**config.mk**
```make
export PLATFORM = asap7
export DESIGN_NAME = char_scan
export DESIGN_NICKNAME = d
export VERILOG_FILES = /design/src/rtl/char_scan.sv
export SDC_FILE = /design/constraint.sdc
export NUM_CORES = 1
export LEC_CHECK = 0
export BUFFER_PORTS_ARGS = -buffer_cell BUFx2_ASAP7_75t_R
export CORE_MARGIN = 1
export CORE_UTILIZATION = 23
export CORNER = BC
export DETAILED_ROUTE_END_ITERATION = 12
export SLEW_MARGIN = 40
export SYNTH_ARGS = -nofsm -noshare
export SYNTH_HDL_FRONTEND = slang
export SYNTH_SLANG_ARGS = --single-unit
```
**constraint.sdc**
```tcl
# times in ps, capacitances in fF
create_clock -name clk -period 490 [get_ports clk]
set_clock_uncertainty 20 [all_clocks]
set_input_delay 49 -clock clk [delete_from_list [all_inputs] [get_ports clk]]
set_output_delay 49 -clock clk [all_outputs]
set_load 3 [all_outputs]
```
**src/rtl/char_scan.sv**
```systemverilog
// Character buffer scanner: walks a ROWS x COLS character buffer in raster order and
// streams each code with its row/column through a small output FIFO under ready/valid.
module char_scan #(
  parameter int COLS  = 160,
  parameter int ROWS  = 64,
  parameter int DEPTH = 4
) (
  input  logic       clk,
  input  logic       rst,
  input  logic       start,
  output logic [7:0] r_row,
  output logic [7:0] r_col,
  input  logic [7:0] a_out,
  output logic [7:0] ch_out,
  output logic [7:0] ch_row,
  output logic [7:0] ch_col,
  output logic       eol,
  output logic       eof,
  output logic       ch_valid,
  input  logic       ch_ready,
  output logic       busy,
  output logic       frame_done
);

  localparam int PW  = (DEPTH > 1) ? $clog2(DEPTH) : 1;
  localparam int CW  = $clog2(DEPTH + 1);
  localparam int CW1 = CW + 1;
  localparam logic [7:0]    LAST_COL = 8'(COLS - 1);
  localparam logic [7:0]    LAST_ROW = 8'(ROWS - 1);
  localparam logic [PW-1:0] LAST_PTR = PW'(DEPTH - 1);

  typedef enum logic [1:0] {
    S_IDLE  = 2'd0,
    S_RUN   = 2'd1,
    S_DRAIN = 2'd2
  } state_t;

  state_t         state_q, state_d;
  logic [7:0]     prow_q, prow_d, pcol_q, pcol_d;
  logic [7:0]     r_row_q, r_row_d, r_col_q, r_col_d;
  logic           sta_q, sta_d;
  logic           stb_q;
  logic [7:0]     stb_row_q, stb_col_q;
  logic [7:0]     mem_ch_q  [DEPTH];
  logic [7:0]     mem_row_q [DEPTH];
  logic [7:0]     mem_col_q [DEPTH];
  logic [PW-1:0]  rd_ptr_q, rd_ptr_d, wr_ptr_q, wr_ptr_d;
  logic [CW-1:0]  count_q, count_d;
  logic [7:0]     ch_out_q, ch_out_d, ch_row_q, ch_row_d, ch_col_q, ch_col_d;
  logic           eol_q, eol_d, eof_q, eof_d;
  logic           ch_valid_q, ch_valid_d;
  logic           busy_q;
  logic           frame_done_q, frame_done_d;

  logic           pop_s, push_s, issue_s, last_s;
  logic [7:0]     cur_row_s, cur_col_s;
  logic [CW1-1:0] credit_s;
  logic [7:0]     head_ch_s, head_row_s, head_col_s;

  function automatic logic [PW-1:0] ptr_inc(input logic [PW-1:0] p);
    if (p == LAST_PTR) begin
      ptr_inc = PW'(0);
    end else begin
      ptr_inc = p + PW'(1);
    end
  endfunction

  assign pop_s  = ch_valid_q & ch_ready;
  assign push_s = stb_q;

  // Occupancy the FIFO would reach if every outstanding read landed, after this cycle's pop.
  assign credit_s = CW1'(count_q) + CW1'(sta_q) + CW1'(stb_q) - CW1'(pop_s);

  // Frame sequencing, issue pointer and read address.
  always_comb begin
    state_d      = state_q;
    prow_d       = prow_q;
    pcol_d       = pcol_q;
    r_row_d      = r_row_q;
    r_col_d      = r_col_q;
    sta_d        = 1'b0;
    frame_done_d = 1'b0;
    issue_s      = 1'b0;
    if (state_q == S_IDLE) begin
      cur_row_s = 8'd0;
      cur_col_s = 8'd0;
    end else begin
      cur_row_s = prow_q;
      cur_col_s = pcol_q;
    end
    last_s = (cur_row_s == LAST_ROW) && (cur_col_s == LAST_COL);
    case (state_q)
      S_IDLE:  issue_s = start;
      S_RUN:   issue_s = (credit_s < CW1'(DEPTH));
      S_DRAIN: begin
        if ((count_q == CW'(0)) && !sta_q && !stb_q) begin
          state_d      = S_IDLE;
          frame_done_d = 1'b1;
        end else begin
          state_d = S_DRAIN;
        end
      end
      default: state_d = S_IDLE;
    endcase
    if (issue_s) begin
      r_row_d = cur_row_s;
      r_col_d = cur_col_s;
      sta_d   = 1'b1;
      if (cur_col_s == LAST_COL) begin
        pcol_d = 8'd0;
        prow_d = cur_row_s + 8'd1;
      end else begin
        pcol_d = cur_col_s + 8'd1;
        prow_d = cur_row_s;
      end
      state_d = last_s ? S_DRAIN : S_RUN;
    end else begin
      sta_d = 1'b0;
    end
  end

  // FIFO pointers and the registered head; a push into an empty slot at the head is bypassed.
  always_comb begin
    count_d = count_q + CW'(push_s) - CW'(pop_s);
    if (pop_s) begin
      rd_ptr_d = ptr_inc(rd_ptr_q);
    end else begin
      rd_ptr_d = rd_ptr_q;
    end
    if (push_s) begin
      wr_ptr_d = ptr_inc(wr_ptr_q);
    end else begin
      wr_ptr_d = wr_ptr_q;
    end
    if (push_s && (rd_ptr_d == wr_ptr_q)) begin
      head_ch_s  = a_out;
      head_row_s = stb_row_q;
      head_col_s = stb_col_q;
    end else begin
      head_ch_s  = mem_ch_q[rd_ptr_d];
      head_row_s = mem_row_q[rd_ptr_d];
      head_col_s = mem_col_q[rd_ptr_d];
    end
    ch_valid_d = (count_d != CW'(0));
    if (ch_valid_d) begin
      ch_out_d = head_ch_s;
      ch_row_d = head_row_s;
      ch_col_d = head_col_s;
      eol_d    = (head_col_s == LAST_COL);
      eof_d    = (head_col_s == LAST_COL) && (head_row_s == LAST_ROW);
    end else begin
      ch_out_d = ch_out_q;
      ch_row_d = ch_row_q;
      ch_col_d = ch_col_q;
      eol_d    = eol_q;
      eof_d    = eof_q;
    end
  end

  // Control, read pipeline and output registers.
  always_ff @(posedge clk) begin
    if (rst) begin
      state_q      <= S_IDLE;
      prow_q       <= 8'd0;
      pcol_q       <= 8'd0;
      r_row_q      <= 8'd0;
      r_col_q      <= 8'd0;
      sta_q        <= 1'b0;
      stb_q        <= 1'b0;
      stb_row_q    <= 8'd0;
      stb_col_q    <= 8'd0;
      rd_ptr_q     <= PW'(0);
      wr_ptr_q     <= PW'(0);
      count_q      <= CW'(0);
      ch_out_q     <= 8'd0;
      ch_row_q     <= 8'd0;
      ch_col_q     <= 8'd0;
      eol_q        <= 1'b0;
      eof_q        <= 1'b0;
      ch_valid_q   <= 1'b0;
      busy_q       <= 1'b0;
      frame_done_q <= 1'b0;
    end else begin
      state_q      <= state_d;
      prow_q       <= prow_d;
      pcol_q       <= pcol_d;
      r_row_q      <= r_row_d;
      r_col_q      <= r_col_d;
      sta_q        <= sta_d;
      stb_q        <= sta_q;
      stb_row_q    <= r_row_q;
      stb_col_q    <= r_col_q;
      rd_ptr_q     <= rd_ptr_d;
      wr_ptr_q     <= wr_ptr_d;
      count_q      <= count_d;
      ch_out_q     <= ch_out_d;
      ch_row_q     <= ch_row_d;
      ch_col_q     <= ch_col_d;
      eol_q        <= eol_d;
      eof_q        <= eof_d;
      ch_valid_q   <= ch_valid_d;
      busy_q       <= (state_d != S_IDLE);
      frame_done_q <= frame_done_d;
    end
  end

  // FIFO storage, written from pipeline stage B.
  always_ff @(posedge clk) begin
    if (rst) begin
      for (int i = 0; i < DEPTH; i++) begin
        mem_ch_q[i]  <= 8'd0;
        mem_row_q[i] <= 8'd0;
        mem_col_q[i] <= 8'd0;
      end
    end else if (push_s) begin
      mem_ch_q[wr_ptr_q]  <= a_out;
      mem_row_q[wr_ptr_q] <= stb_row_q;
      mem_col_q[wr_ptr_q] <= stb_col_q;
    end else begin
      mem_ch_q[wr_ptr_q]  <= mem_ch_q[wr_ptr_q];
    end
  end

  assign r_row      = r_row_q;
  assign r_col      = r_col_q;
  assign ch_out     = ch_out_q;
  assign ch_row     = ch_row_q;
  assign ch_col     = ch_col_q;
  assign eol        = eol_q;
  assign eof        = eof_q;
  assign ch_valid   = ch_valid_q;
  assign busy       = busy_q;
  assign frame_done = frame_done_q;

endmodule
```
==> reports/metrics.yaml, run 1 <==
status: "completed"
fill_cells: 2286
die_x_um: 25.6
io_pins: 57
clkSinkCount: 184
place_ws_ps: 96.9
root_buffer: "BUFx8"
cp_num_buf_inv: 1
drtAntennaViolNets: 0
post-route-util_pct: 25.8
cts_tree: "built"
hold_viol: 0
ys_async_sr_fraction_pct: 0
syn_inst: 980
synthesis.nets: 993
p_seq_share_pct: 31.9
numPortBuffers: 56
reg2reg_slack_ps: 95
fin_crit_ps: 395
endpoint_kind: "register"
drv_slew: 0
worstHoldPathCells: 3
dr.pass1.iters: 4
cts_made_buffers: 17
synthFlopType: "DFFHQNx1"
drt_wl_total_um: 2830
start_util_pct: 23.2
place.gp.congestion: 0.545
core_um2: 553
p_sw_uw: 736
dp_hpwl_um: 1900
layout.nets: 1011
die_y_um: 25.6
power_uw: 2180
combPwrFrac_pct: 36.4
dpl_cell_area_um2: 132
synth_area_per_cell_um2: 0.131
grt_max_degree: 111
crit_chain: "INVx1, AND3x1, XNOR2x2, OAI21x1, OA211x2, OR4x1, OR4x1, AOI21x1"
post-cts-setup-buffers: 0
r2r_end: "eol"
viasPerCell: 7.46
die_area_um2: 656
ys_seq_area_share_pct: 41.9
synth_largest_area_cell: "DFFHQNx1"
worstRegToRegCells: 8
cts_buffer_depth: 2
vias: 8836
synth_comb_area_leader: "compound AO/OA/AOI/OAI gates"
crit_type: "register to register"
startpoint_type: "register"
synth_area_leaders: "DFFHQNx1 (42%), OAI21x1 (7.5%), OR3x1 (5.9%)"
syn_area_um2: 128
synth_compound_area_share_pct: 28.5
synth_commonest_cells: "DFFHQNx1 (184), INVx1 (103), OR3x1 (86)"
synth_top_area_share_pct: 41.9
grt_first_pass_wirelength_um: 4320
path_delay_family: "simple AND/OR/NAND/NOR gates"
setup_ws_ps: 94.5
yosysWarningCount: 1
crit_fanout: 31
row_count: 87
grt_remaining_overflow: 0
synth_xor_area_share_pct: 1.13
grtUsageTotal_pct: 5.26
p_clk_share_pct: 31.7
drt-wirelength-per-cell_um: 2.39
synthToLayoutAreaGrowth_pct: 11.2
synth-simple-area-share_pct: 19.9
worstHoldStart: "a_out[5]"
final_cell_area_um2: 143
grt_setup_unrepaired: "no"
grt_pass1_vias: 7674
clk_latency_ps: 64
crit_slowest_cell: "XNOR2x2"
maxCapViolCount: 0
drc_errors: 0
hold_class: "input pin to register"
arrival_ps: 421
power_density_mw_per_mm2: 15300
relSlewSlack_pct: 49.6
critPathMaxStageDelay_ps: 70
ys_seq_elements: 184
tightestPinTransition_ps: 161
intPower_uw: 1450
first_iter_violations: 181
min_period_over_period_pct: 80.7
synthDistinctLibCells: 37
hold_end: "mem_ch_q[2][5]"
cpMostUsedCell: "OR4x1"
layout-drive-gt1-share_pct: 26.6
vdd_drop_max_uv: 6000
crit_required_ps: 516
power.leakage_uw: 0.0886
tns_ps: 0
p_sw_share_pct: 33.7
r2r-start: "ch_valid"
cts.clk_slew.worst_paths_ps: 11
fmax_mhz: 2530
finalSetupViolCount: 0
diodes: 0
synth.most_common_cell: "DFFHQNx1"
synth_adder_area_share_pct: 0.159
cts_htree_levels: 4
==> registers in the layout (all words and copies together) (netlist names), 2 cells and up <==
| name | cells |
|---|---|
| rd_ptr_q | 2 |
| mem_row_q | 32 |
| wr_ptr_q | 2 |
| state_q | 2 |
| mem_ch_q | 32 |
| ch_out | 8 |
| r_row | 8 |
| stb_row_q | 8 |
| ch_col | 8 |
| prow_q | 8 |
| r_col | 8 |
| count_q | 3 |
| mem_col_q | 32 |
| pcol_q | 8 |
| ch_row | 8 |
| stb_col_q | 8 |
==> power by group through the flow <==
stage | Sequential (uW) | Combinational (uW) | Clock [uW]
2_1_floorplan | 704 | 686 | 0
3_3_place_gp | 715 | 775 | 0
3_5_place_dp | 715 | 781 | 0
4_1_cts | 697 | 783 | 697
5_1_grt | 699 | 834 | 717
6_report | 697 | 795 | 692
==> layout make-up <==
| cell class | instances | area (um2) | area share [%] |
|---|---|---|---|
| Clock buffer | 21 | 6.85 | 4.81 |
| Sequential cell | 184 | 53.7 | 37.6 |
| Timing Repair Buffer | 84 | 7.00 | 4.91 |
| Inverter | 103 | 4.51 | 3.16 |
| Multi-Input combinational cell | 608 | 63.7 | 44.7 |
| Tap cell | 174 | 5.07 | 3.56 |
| Clock inverter | 11 | 1.78 | 1.25 |
==> worst register-to-register path: stages (launching register included) <==
cell and delay [ps]:
DFFHQNx1 45, INVx1 37, AND3x1 63, XNOR2x2 72, OAI21x1 42, OA211x2 33, OR4x1 27, OR4x1 33
AOI21x1 10
==> worst max-delay path by stage <==
stage | from | end | cells after the start
after CTS | ch_valid | eol | 8
after global routing | ch_valid | eof | 8
after detailed placement | ch_valid | ch_out[4] | 7
after global placement | ch_ready | ch_out[4] | 9
final | ch_valid | eol | 8
after floorplan | push_s | eof | 13
==> placed cells by master, fill, tap and decap left out, types with 3 or more instances in the layout <==
cell type,instances
DFFHQNx1,184
INVx1,103
OR3x1,86
OAI21x1,82
NAND2x1,73
BUFx2,68
OA211x2,59
AO21x1,54
OA21x2,51
AND3x1,32
NOR2x1,31
AOI21x1,22
BUFx16f,18
OR4x1,17
OAI22x1,15
AND2x2,14
AOI211x1,13
AO32x1,12
OR2x2,11
BUFx3,11
XNOR2x2,5
NAND3x1,4
XOR2x2,4
AO221x1,3
AND4x1,3
OR5x1,3
BUFx24,3
INVx3,3
INVx5,3
BUFx6f,3
==> cell families (layout without fill, tap and decap cells) <==
kind of cell / count (synthesis) / in the layout
buffers and inverters: 188 / 219
DFF: 184 / 184
adders and majority gates: 1 / 1
and+or+nand+nor: 280 / 280
xor gates and xnor gates: 9 / 9
AOI/OAI and AO/OA: 318 / 318
==> per-stage QoR <==
stage	cells	hold slack [ps]
after floorplan	980	16.0
after global placement	1136	19.4
after detailed placement	1136	19.9
after CTS	1178	0.211
after global routing	1185	0.154
final	1185	2.16
==> metal layers <==
layer / track usage, % / share of wire, % / up-vias / wire length (um)
M1: - / - / 3423 / -
M2: 14.1 / 48 / 4939 / 1350
M3: 9.26 / 43 / 432 / 1230
M4: 1.16 / 7.0 / 42 / 197
M5: 1.30 / 1.9 / 0 / 54
M6: 0 / 0 / 0 / 0
M7: 0 / 0 / - / 0
==> what timing repair did <==
| item | in CTS | in global routing |
|---|---|---|
| gates resized for setup | 0 | 0 |
| hold buffers | 10 | 3 |
| endpoints found under the hold margin | 33 | 6 |
Note: power is estimated with default switching activity, not from simulation.
==> run 2, diff against run 1 <==
clock period = 380 ps   (was 490 ps; I/O delays follow)
==> reports/metrics.yaml, run 2 (synthesized netlist as in run 1, its figures left out) <==
status: "completed"
io_pins: 57
synthToLayoutAreaGrowth_pct: 13.7
use_m4_pct: 1.19
root_buffer: "BUFx8"
hold_class: "input pin to register"
crit_start: "pcol_q[0]"
crit_end: "prow_q[7]"
vias: 8986
cts_htree_levels: 4
final_common_cell: "DFFHQNx1"
die_x_um: 25.6
reg_top3: "mem_ch_q: 32 flops, mem_col_q: 32 flops, mem_row_q: 32 flops"
final_cell_mix: "DFFHQNx1 (184), INVx1 (103), OR3x1 (86), OAI21x1 (82), BUFx2 (82)"
start_util_pct: 23.2
clkSinkCount: 184
drt-wirelength-per-cell_um: 2.38
viasPerCell: 7.39
grt_first_pass_wirelength_um: 4430
r2r_end: "prow_q[7]"
crit_fanout: 6
diodes: 0
numPortBuffers: 56
top_usage_layer: "M2"
p_sw_uw: 983
die_area_um2: 656
grtUsageTotal_pct: 5.40
first_iter_violations: 252
power.leakage_uw: 0.0910
worstRegToRegCells: 8
power_uw: 2810
drtAntennaViolNets: 0
drt_wl_total_um: 2890
tightestPinTransition_ps: 142
place_ws_ps: 32.6
arrival_ps: 377
dr.pass1.iters: 4
die_y_um: 25.6
crit_chain: "OR3x1, OR4x2, OR5x1, OR4x2, OR4x1, OR3x1, OR3x1, OA211x2"
critPathMaxStageDelay_ps: 53
endpoint_kind: "register"
row_count: 87
grt_max_degree: 99
vdd_drop_max_uv: 7420
cts.clk_slew.worst_paths_ps: 15
setup_ws_ps: 38.6
p_clk_share_pct: 31.2
fin_crit_ps: 341
final_cell_area_um2: 146
grt_pass1_vias: 7950
crit_type: "register to register"
holdWs_ps: 2.58
finalSetupViolCount: 0
cpMostUsedCell: "OR3x1"
fill_cells: 2320
p_seq_share_pct: 31.8
combPwrFrac_pct: 36.9
hold_viol: 0
intPower_uw: 1830
p_sw_share_pct: 34.9
drv_slew: 0
cts_tree: "built"
cts_resized: 0
tns_ps: 0
min_period_over_period_pct: 89.8
power_density_mw_per_mm2: 19300
layout-drive-gt1-share_pct: 28.7
layout.nets: 1042
crit_slowest_cell: "DFFHQNx1"
core_um2: 553
place.gp.congestion: 0.558
clk_latency_ps: 62
maxCapViolCount: 0
dpl_cell_area_um2: 134
use_m3_pct: 9.65
drc_errors: 0
fmax_mhz: 2930
dp_hpwl_um: 1920
r2r-start: "pcol_q[0]"
cts_buffer_depth: 2
grt_setup_unrepaired: "no"
grt_remaining_overflow: 0
relSlewSlack_pct: 55.7
reg2reg_slack_ps: 39
startpoint_type: "register"
crit_required_ps: 415
grt_use_m2_pct: 14.4
cts_made_buffers: 17
==> run 2: cell count changes in the layout (fill, tap and decap cells not counted), moves of 2 or more <==
cell | previous run | this run
BUFx3 | 11 | 28
BUFx2 | 68 | 82
CKINVDCx10 | 0 | 2
CKINVDCx8 | 0 | 2
INVx3 | 3 | 1
==> run 2: routing by layer <==
layer	part of all wire, %	wire (um)
M2	47	1350
M3	44	1280
M4	7.2	208
M5	1.6	47
M6	0	0
M7	0	0
==> run 2: worst min path at each step <==
| stage | start | endpoint | slack, ps | cells past startpoint |
|---|---|---|---|---|
| after floorplan | r_col[0] | stb_col_q[0] | 16 | 1 |
| after global placement | r_col[0] | stb_col_q[0] | 19 | 1 |
| after detailed placement | r_col[0] | stb_col_q[0] | 18 | 1 |
| after CTS | a_out[3] | mem_ch_q[2][3] | 0.2 | 4 |
| after global routing | a_out[0] | mem_ch_q[1][0] | 0.2 | 4 |
| final | a_out[0] | mem_ch_q[1][0] | 3 | 4 |
==> run 2: area by class of cell <==
class | instances | area, um2 | share of cell area [%]
well taps | 174 | 5.07 | 3.48
clock buffers | 19 | 6.18 | 4.24
inverters | 103 | 4.51 | 3.09
multi-input cells | 608 | 63.7 | 43.7
repair buffers | 115 | 9.51 | 6.52
clock inverters | 13 | 3.21 | 2.20
flip-flops and latches | 184 | 53.7 | 36.8
==> run 2: stage by stage <==
stage / util, % / std cells
floorplan: - / 980
global placement: 24.2 / 1155
detailed placement: 24.2 / 1155
CTS: 26.2 / 1210
global route: 26.4 / 1216
finish: 26.4 / 1216
==> run 2: worst max-delay path: cells and delay by family (launching register included) <==
kind / cells / cell delay (ps)
flops: 1 / 53
compound gates: 1 / 25
simple gates: 7 / 235
==> run 2: repair_timing <==
| item | in CTS | in global routing |
|---|---|---|
| setup buffers | 0 | 0 |
| hold endpoints to repair | 36 | 7 |
| hold buffers | 23 | 4 |
==> run 2: power by group through the flow <==
stage / sequential [uW] / combinational [uW] / clock, uW
after floorplan: 907 / 884 / 0
after global placement: 918 / 1030 / 0
after detailed placement: 919 / 1030 / 0
after CTS: 895 / 1040 / 889
after global routing: 897 / 1090 / 913
final: 895 / 1040 / 879
==> run 3, diff against run 2 <==
ABC_AREA = 1   (was default)
==> reports/metrics.yaml, run 3 <==
diodes: 0
io_pins: 57
syn_inst: 1016
synthDistinctLibCells: 34
yosysWarningCount: 1
row_count: 86
drt-wirelength-per-cell_um: 2.29
synth.most_common_cell: "INVx1"
grt_setup_unrepaired: "no"
ys_seq_area_share_pct: 42.1
cts.clk_slew.worst_paths_ps: 13
grt_pass1_vias: 8080
grt_max_degree: 51
first_iter_violations: 213
core_um2: 545
die_y_um: 25.5
hold_viol: 0
endpoint_kind: "register"
die_area_um2: 652
synthToLayoutAreaGrowth_pct: 12.6
drt_wl_total_um: 2880
synth_area_leaders: "DFFHQNx1 (42%), AO32x1 (8.7%), NAND2x1 (7.1%)"
reg_top3: "mem_ch_q: 32 flops, mem_col_q: 32 flops, mem_row_q: 32 flops"
final_cell_mix: "INVx1 (197), DFFHQNx1 (184), NAND2x1 (103), NOR2x1 (96), AO32x1 (95)"
synth_top_area_share_pct: 42.1
p_sw_share_pct: 36.4
syn_area_um2: 127
combPwrFrac_pct: 32.6
clkSinkCount: 184
tns_ps: 0
reg2reg_slack_ps: 42
startpoint_type: "register"
worstRegToRegCells: 12
ys_seq_elements: 184
start_util_pct: 23.4
ys_async_sr_fraction_pct: 0
power_density_mw_per_mm2: 18300
crit_start: "ch_valid"
post-route-util_pct: 26.3
intPower_uw: 1670
clk_latency_ps: 65
grt_first_pass_wirelength_um: 4380
maxCapViolCount: 0
final_common_cell: "INVx1"
viasPerCell: 7.12
drv_slew: 0
numPortBuffers: 56
crit_type: "register to register"
cts_buffer_depth: 2
p_seq_share_pct: 34.3
synth_area_per_cell_um2: 0.125
layout-drive-gt1-share_pct: 18.2
p_clk_share_pct: 33.2
dr.pass1.iters: 4
power.leakage_uw: 0.0877
synth_commonest_cells: "INVx1 (197), DFFHQNx1 (184), NAND2x1 (103)"
status: "completed"
finalSetupViolCount: 0
synthesis.nets: 1029
relSlewSlack_pct: 50.9
layout.nets: 1082
drc_errors: 0
post-cts-setup-buffers: 0
fmax_mhz: 2960
cts_htree_levels: 4
root_buffer: "BUFx8"
fin_crit_ps: 338
min_period_over_period_pct: 89.0
synth_largest_area_cell: "DFFHQNx1"
dp_hpwl_um: 1960
crit_required_ps: 412
hold_class: "input pin to register"
worstHoldPathCells: 4
cts_made_buffers: 17
r2r-start: "ch_valid"
vdd_drop_max_uv: 6160
grtUsageTotal_pct: 5.39
p_sw_uw: 954
place.gp.congestion: 0.549
drtAntennaViolNets: 0
cts_tree: "built"
r2r_end: "ch_row[3]"
arrival_ps: 370
vias: 8930
tightestPinTransition_ps: 157
die_x_um: 25.5
synthFlopType: "DFFHQNx1"
grt_remaining_overflow: 0
crit_fanout: 17
crit_end: "ch_row[3]"
[run 3: changes by cell type after synthesis, sizes merged, moves of 21 or more]
| cell | before | now |
|---|---|---|
| OR3 | 86 | 0 |
| AO21 | 54 | 75 |
| OAI21 | 82 | 26 |
| BUF | 85 | 62 |
| OA211 | 59 | 2 |
| AOI21 | 22 | 47 |
| AO32 | 12 | 95 |
| OA21 | 51 | 27 |
| NOR2 | 31 | 97 |
| NAND2 | 74 | 108 |
| AND3 | 32 | 6 |
| INV | 103 | 201 |
[run 3: metrics by stage]
step                      hold slack, ps  cell area, um2  setup slack [ps]  instances  total power, uW
after floorplan                     17.0             127              53.3       1016             1650
after global placement              18.0             134              43.6       1203             1770
after detailed placement            18.3             134              45.4       1203             1780
after CTS                           1.61             143              50.0       1253             2640
after global routing               0.984             143              29.0       1254             2690
final                              0.712             143              41.7       1254             2620
[run 3: cells by family after synthesis]
family / synth area share [%]
XOR/XNOR: 2.01
flip-flops: 42.1
buffers and inverters: 10.8
adder cells (fa/ha/maj): 0.263
AND/OR/NAND/NOR: 19.3
AO/OA/AOI/OAI: 25.5
[run 3: routing by layer]
metal	routed length (um)	up-vias	part of all wire (%)	GRT usage [%]
M6	1	0	0.035	0
M1	-	3457	-	-
M7	0	-	0	0
M3	1500	416	52	11.6
M4	191	67	6.6	1.40
M5	57	2	2.0	1.12
M2	1120	4988	39	11.9
[run 3: layout make-up]
type / instances / area [um2]
sequential: 184 / 53.7
clock inverter: 10 / 2.03
clock buffer: 22 / 6.56
multi-input combinational: 569 / 60.0
tap: 172 / 5.02
inverter: 201 / 8.92
timing repair buffer: 96 / 7.30
fill: 2333 / 402
[run 3: power by group through the flow]
stage	logic (uW)	registers (uW)	clock network [uW]
2_1_floorplan	731	916	0
3_3_place_gp	851	923	0
3_5_place_dp	854	923	0
4_1_cts	860	900	875
5_1_grt	894	903	897
6_report	854	899	870
[run 3: critical path, cell delays in order, from the launching register on]
cell,delay [ps]
DFFHQNx1,57
INVx4,13
NAND2x2,16
INVx1,12
NAND2x1,17
AOI21x1,12
FAx1,45
INVx1,15
NOR2x1,11
NAND2x1,16
INVx1,40
AO21x1,32
AOI21x1,10
[run 3: worst min path at each step]
stage              start             end  slack [ps]
5_1_grt         a_out[7]  mem_ch_q[1][7]           1
6_report        a_out[1]  mem_ch_q[2][1]         0.7
3_5_place_dp   pcol_q[2]       pcol_q[2]          18
3_3_place_gp   pcol_q[2]       pcol_q[2]          18
4_1_cts         a_out[7]  mem_ch_q[1][7]           2
2_1_floorplan  pcol_q[2]       pcol_q[2]          17
[run 3: what timing repair did]
action | 4_1_cts | 5_1_grt
endpoints found under the hold margin | 56 | 1
resized for setup | 0 | 0
hold buffers | 18 | 1
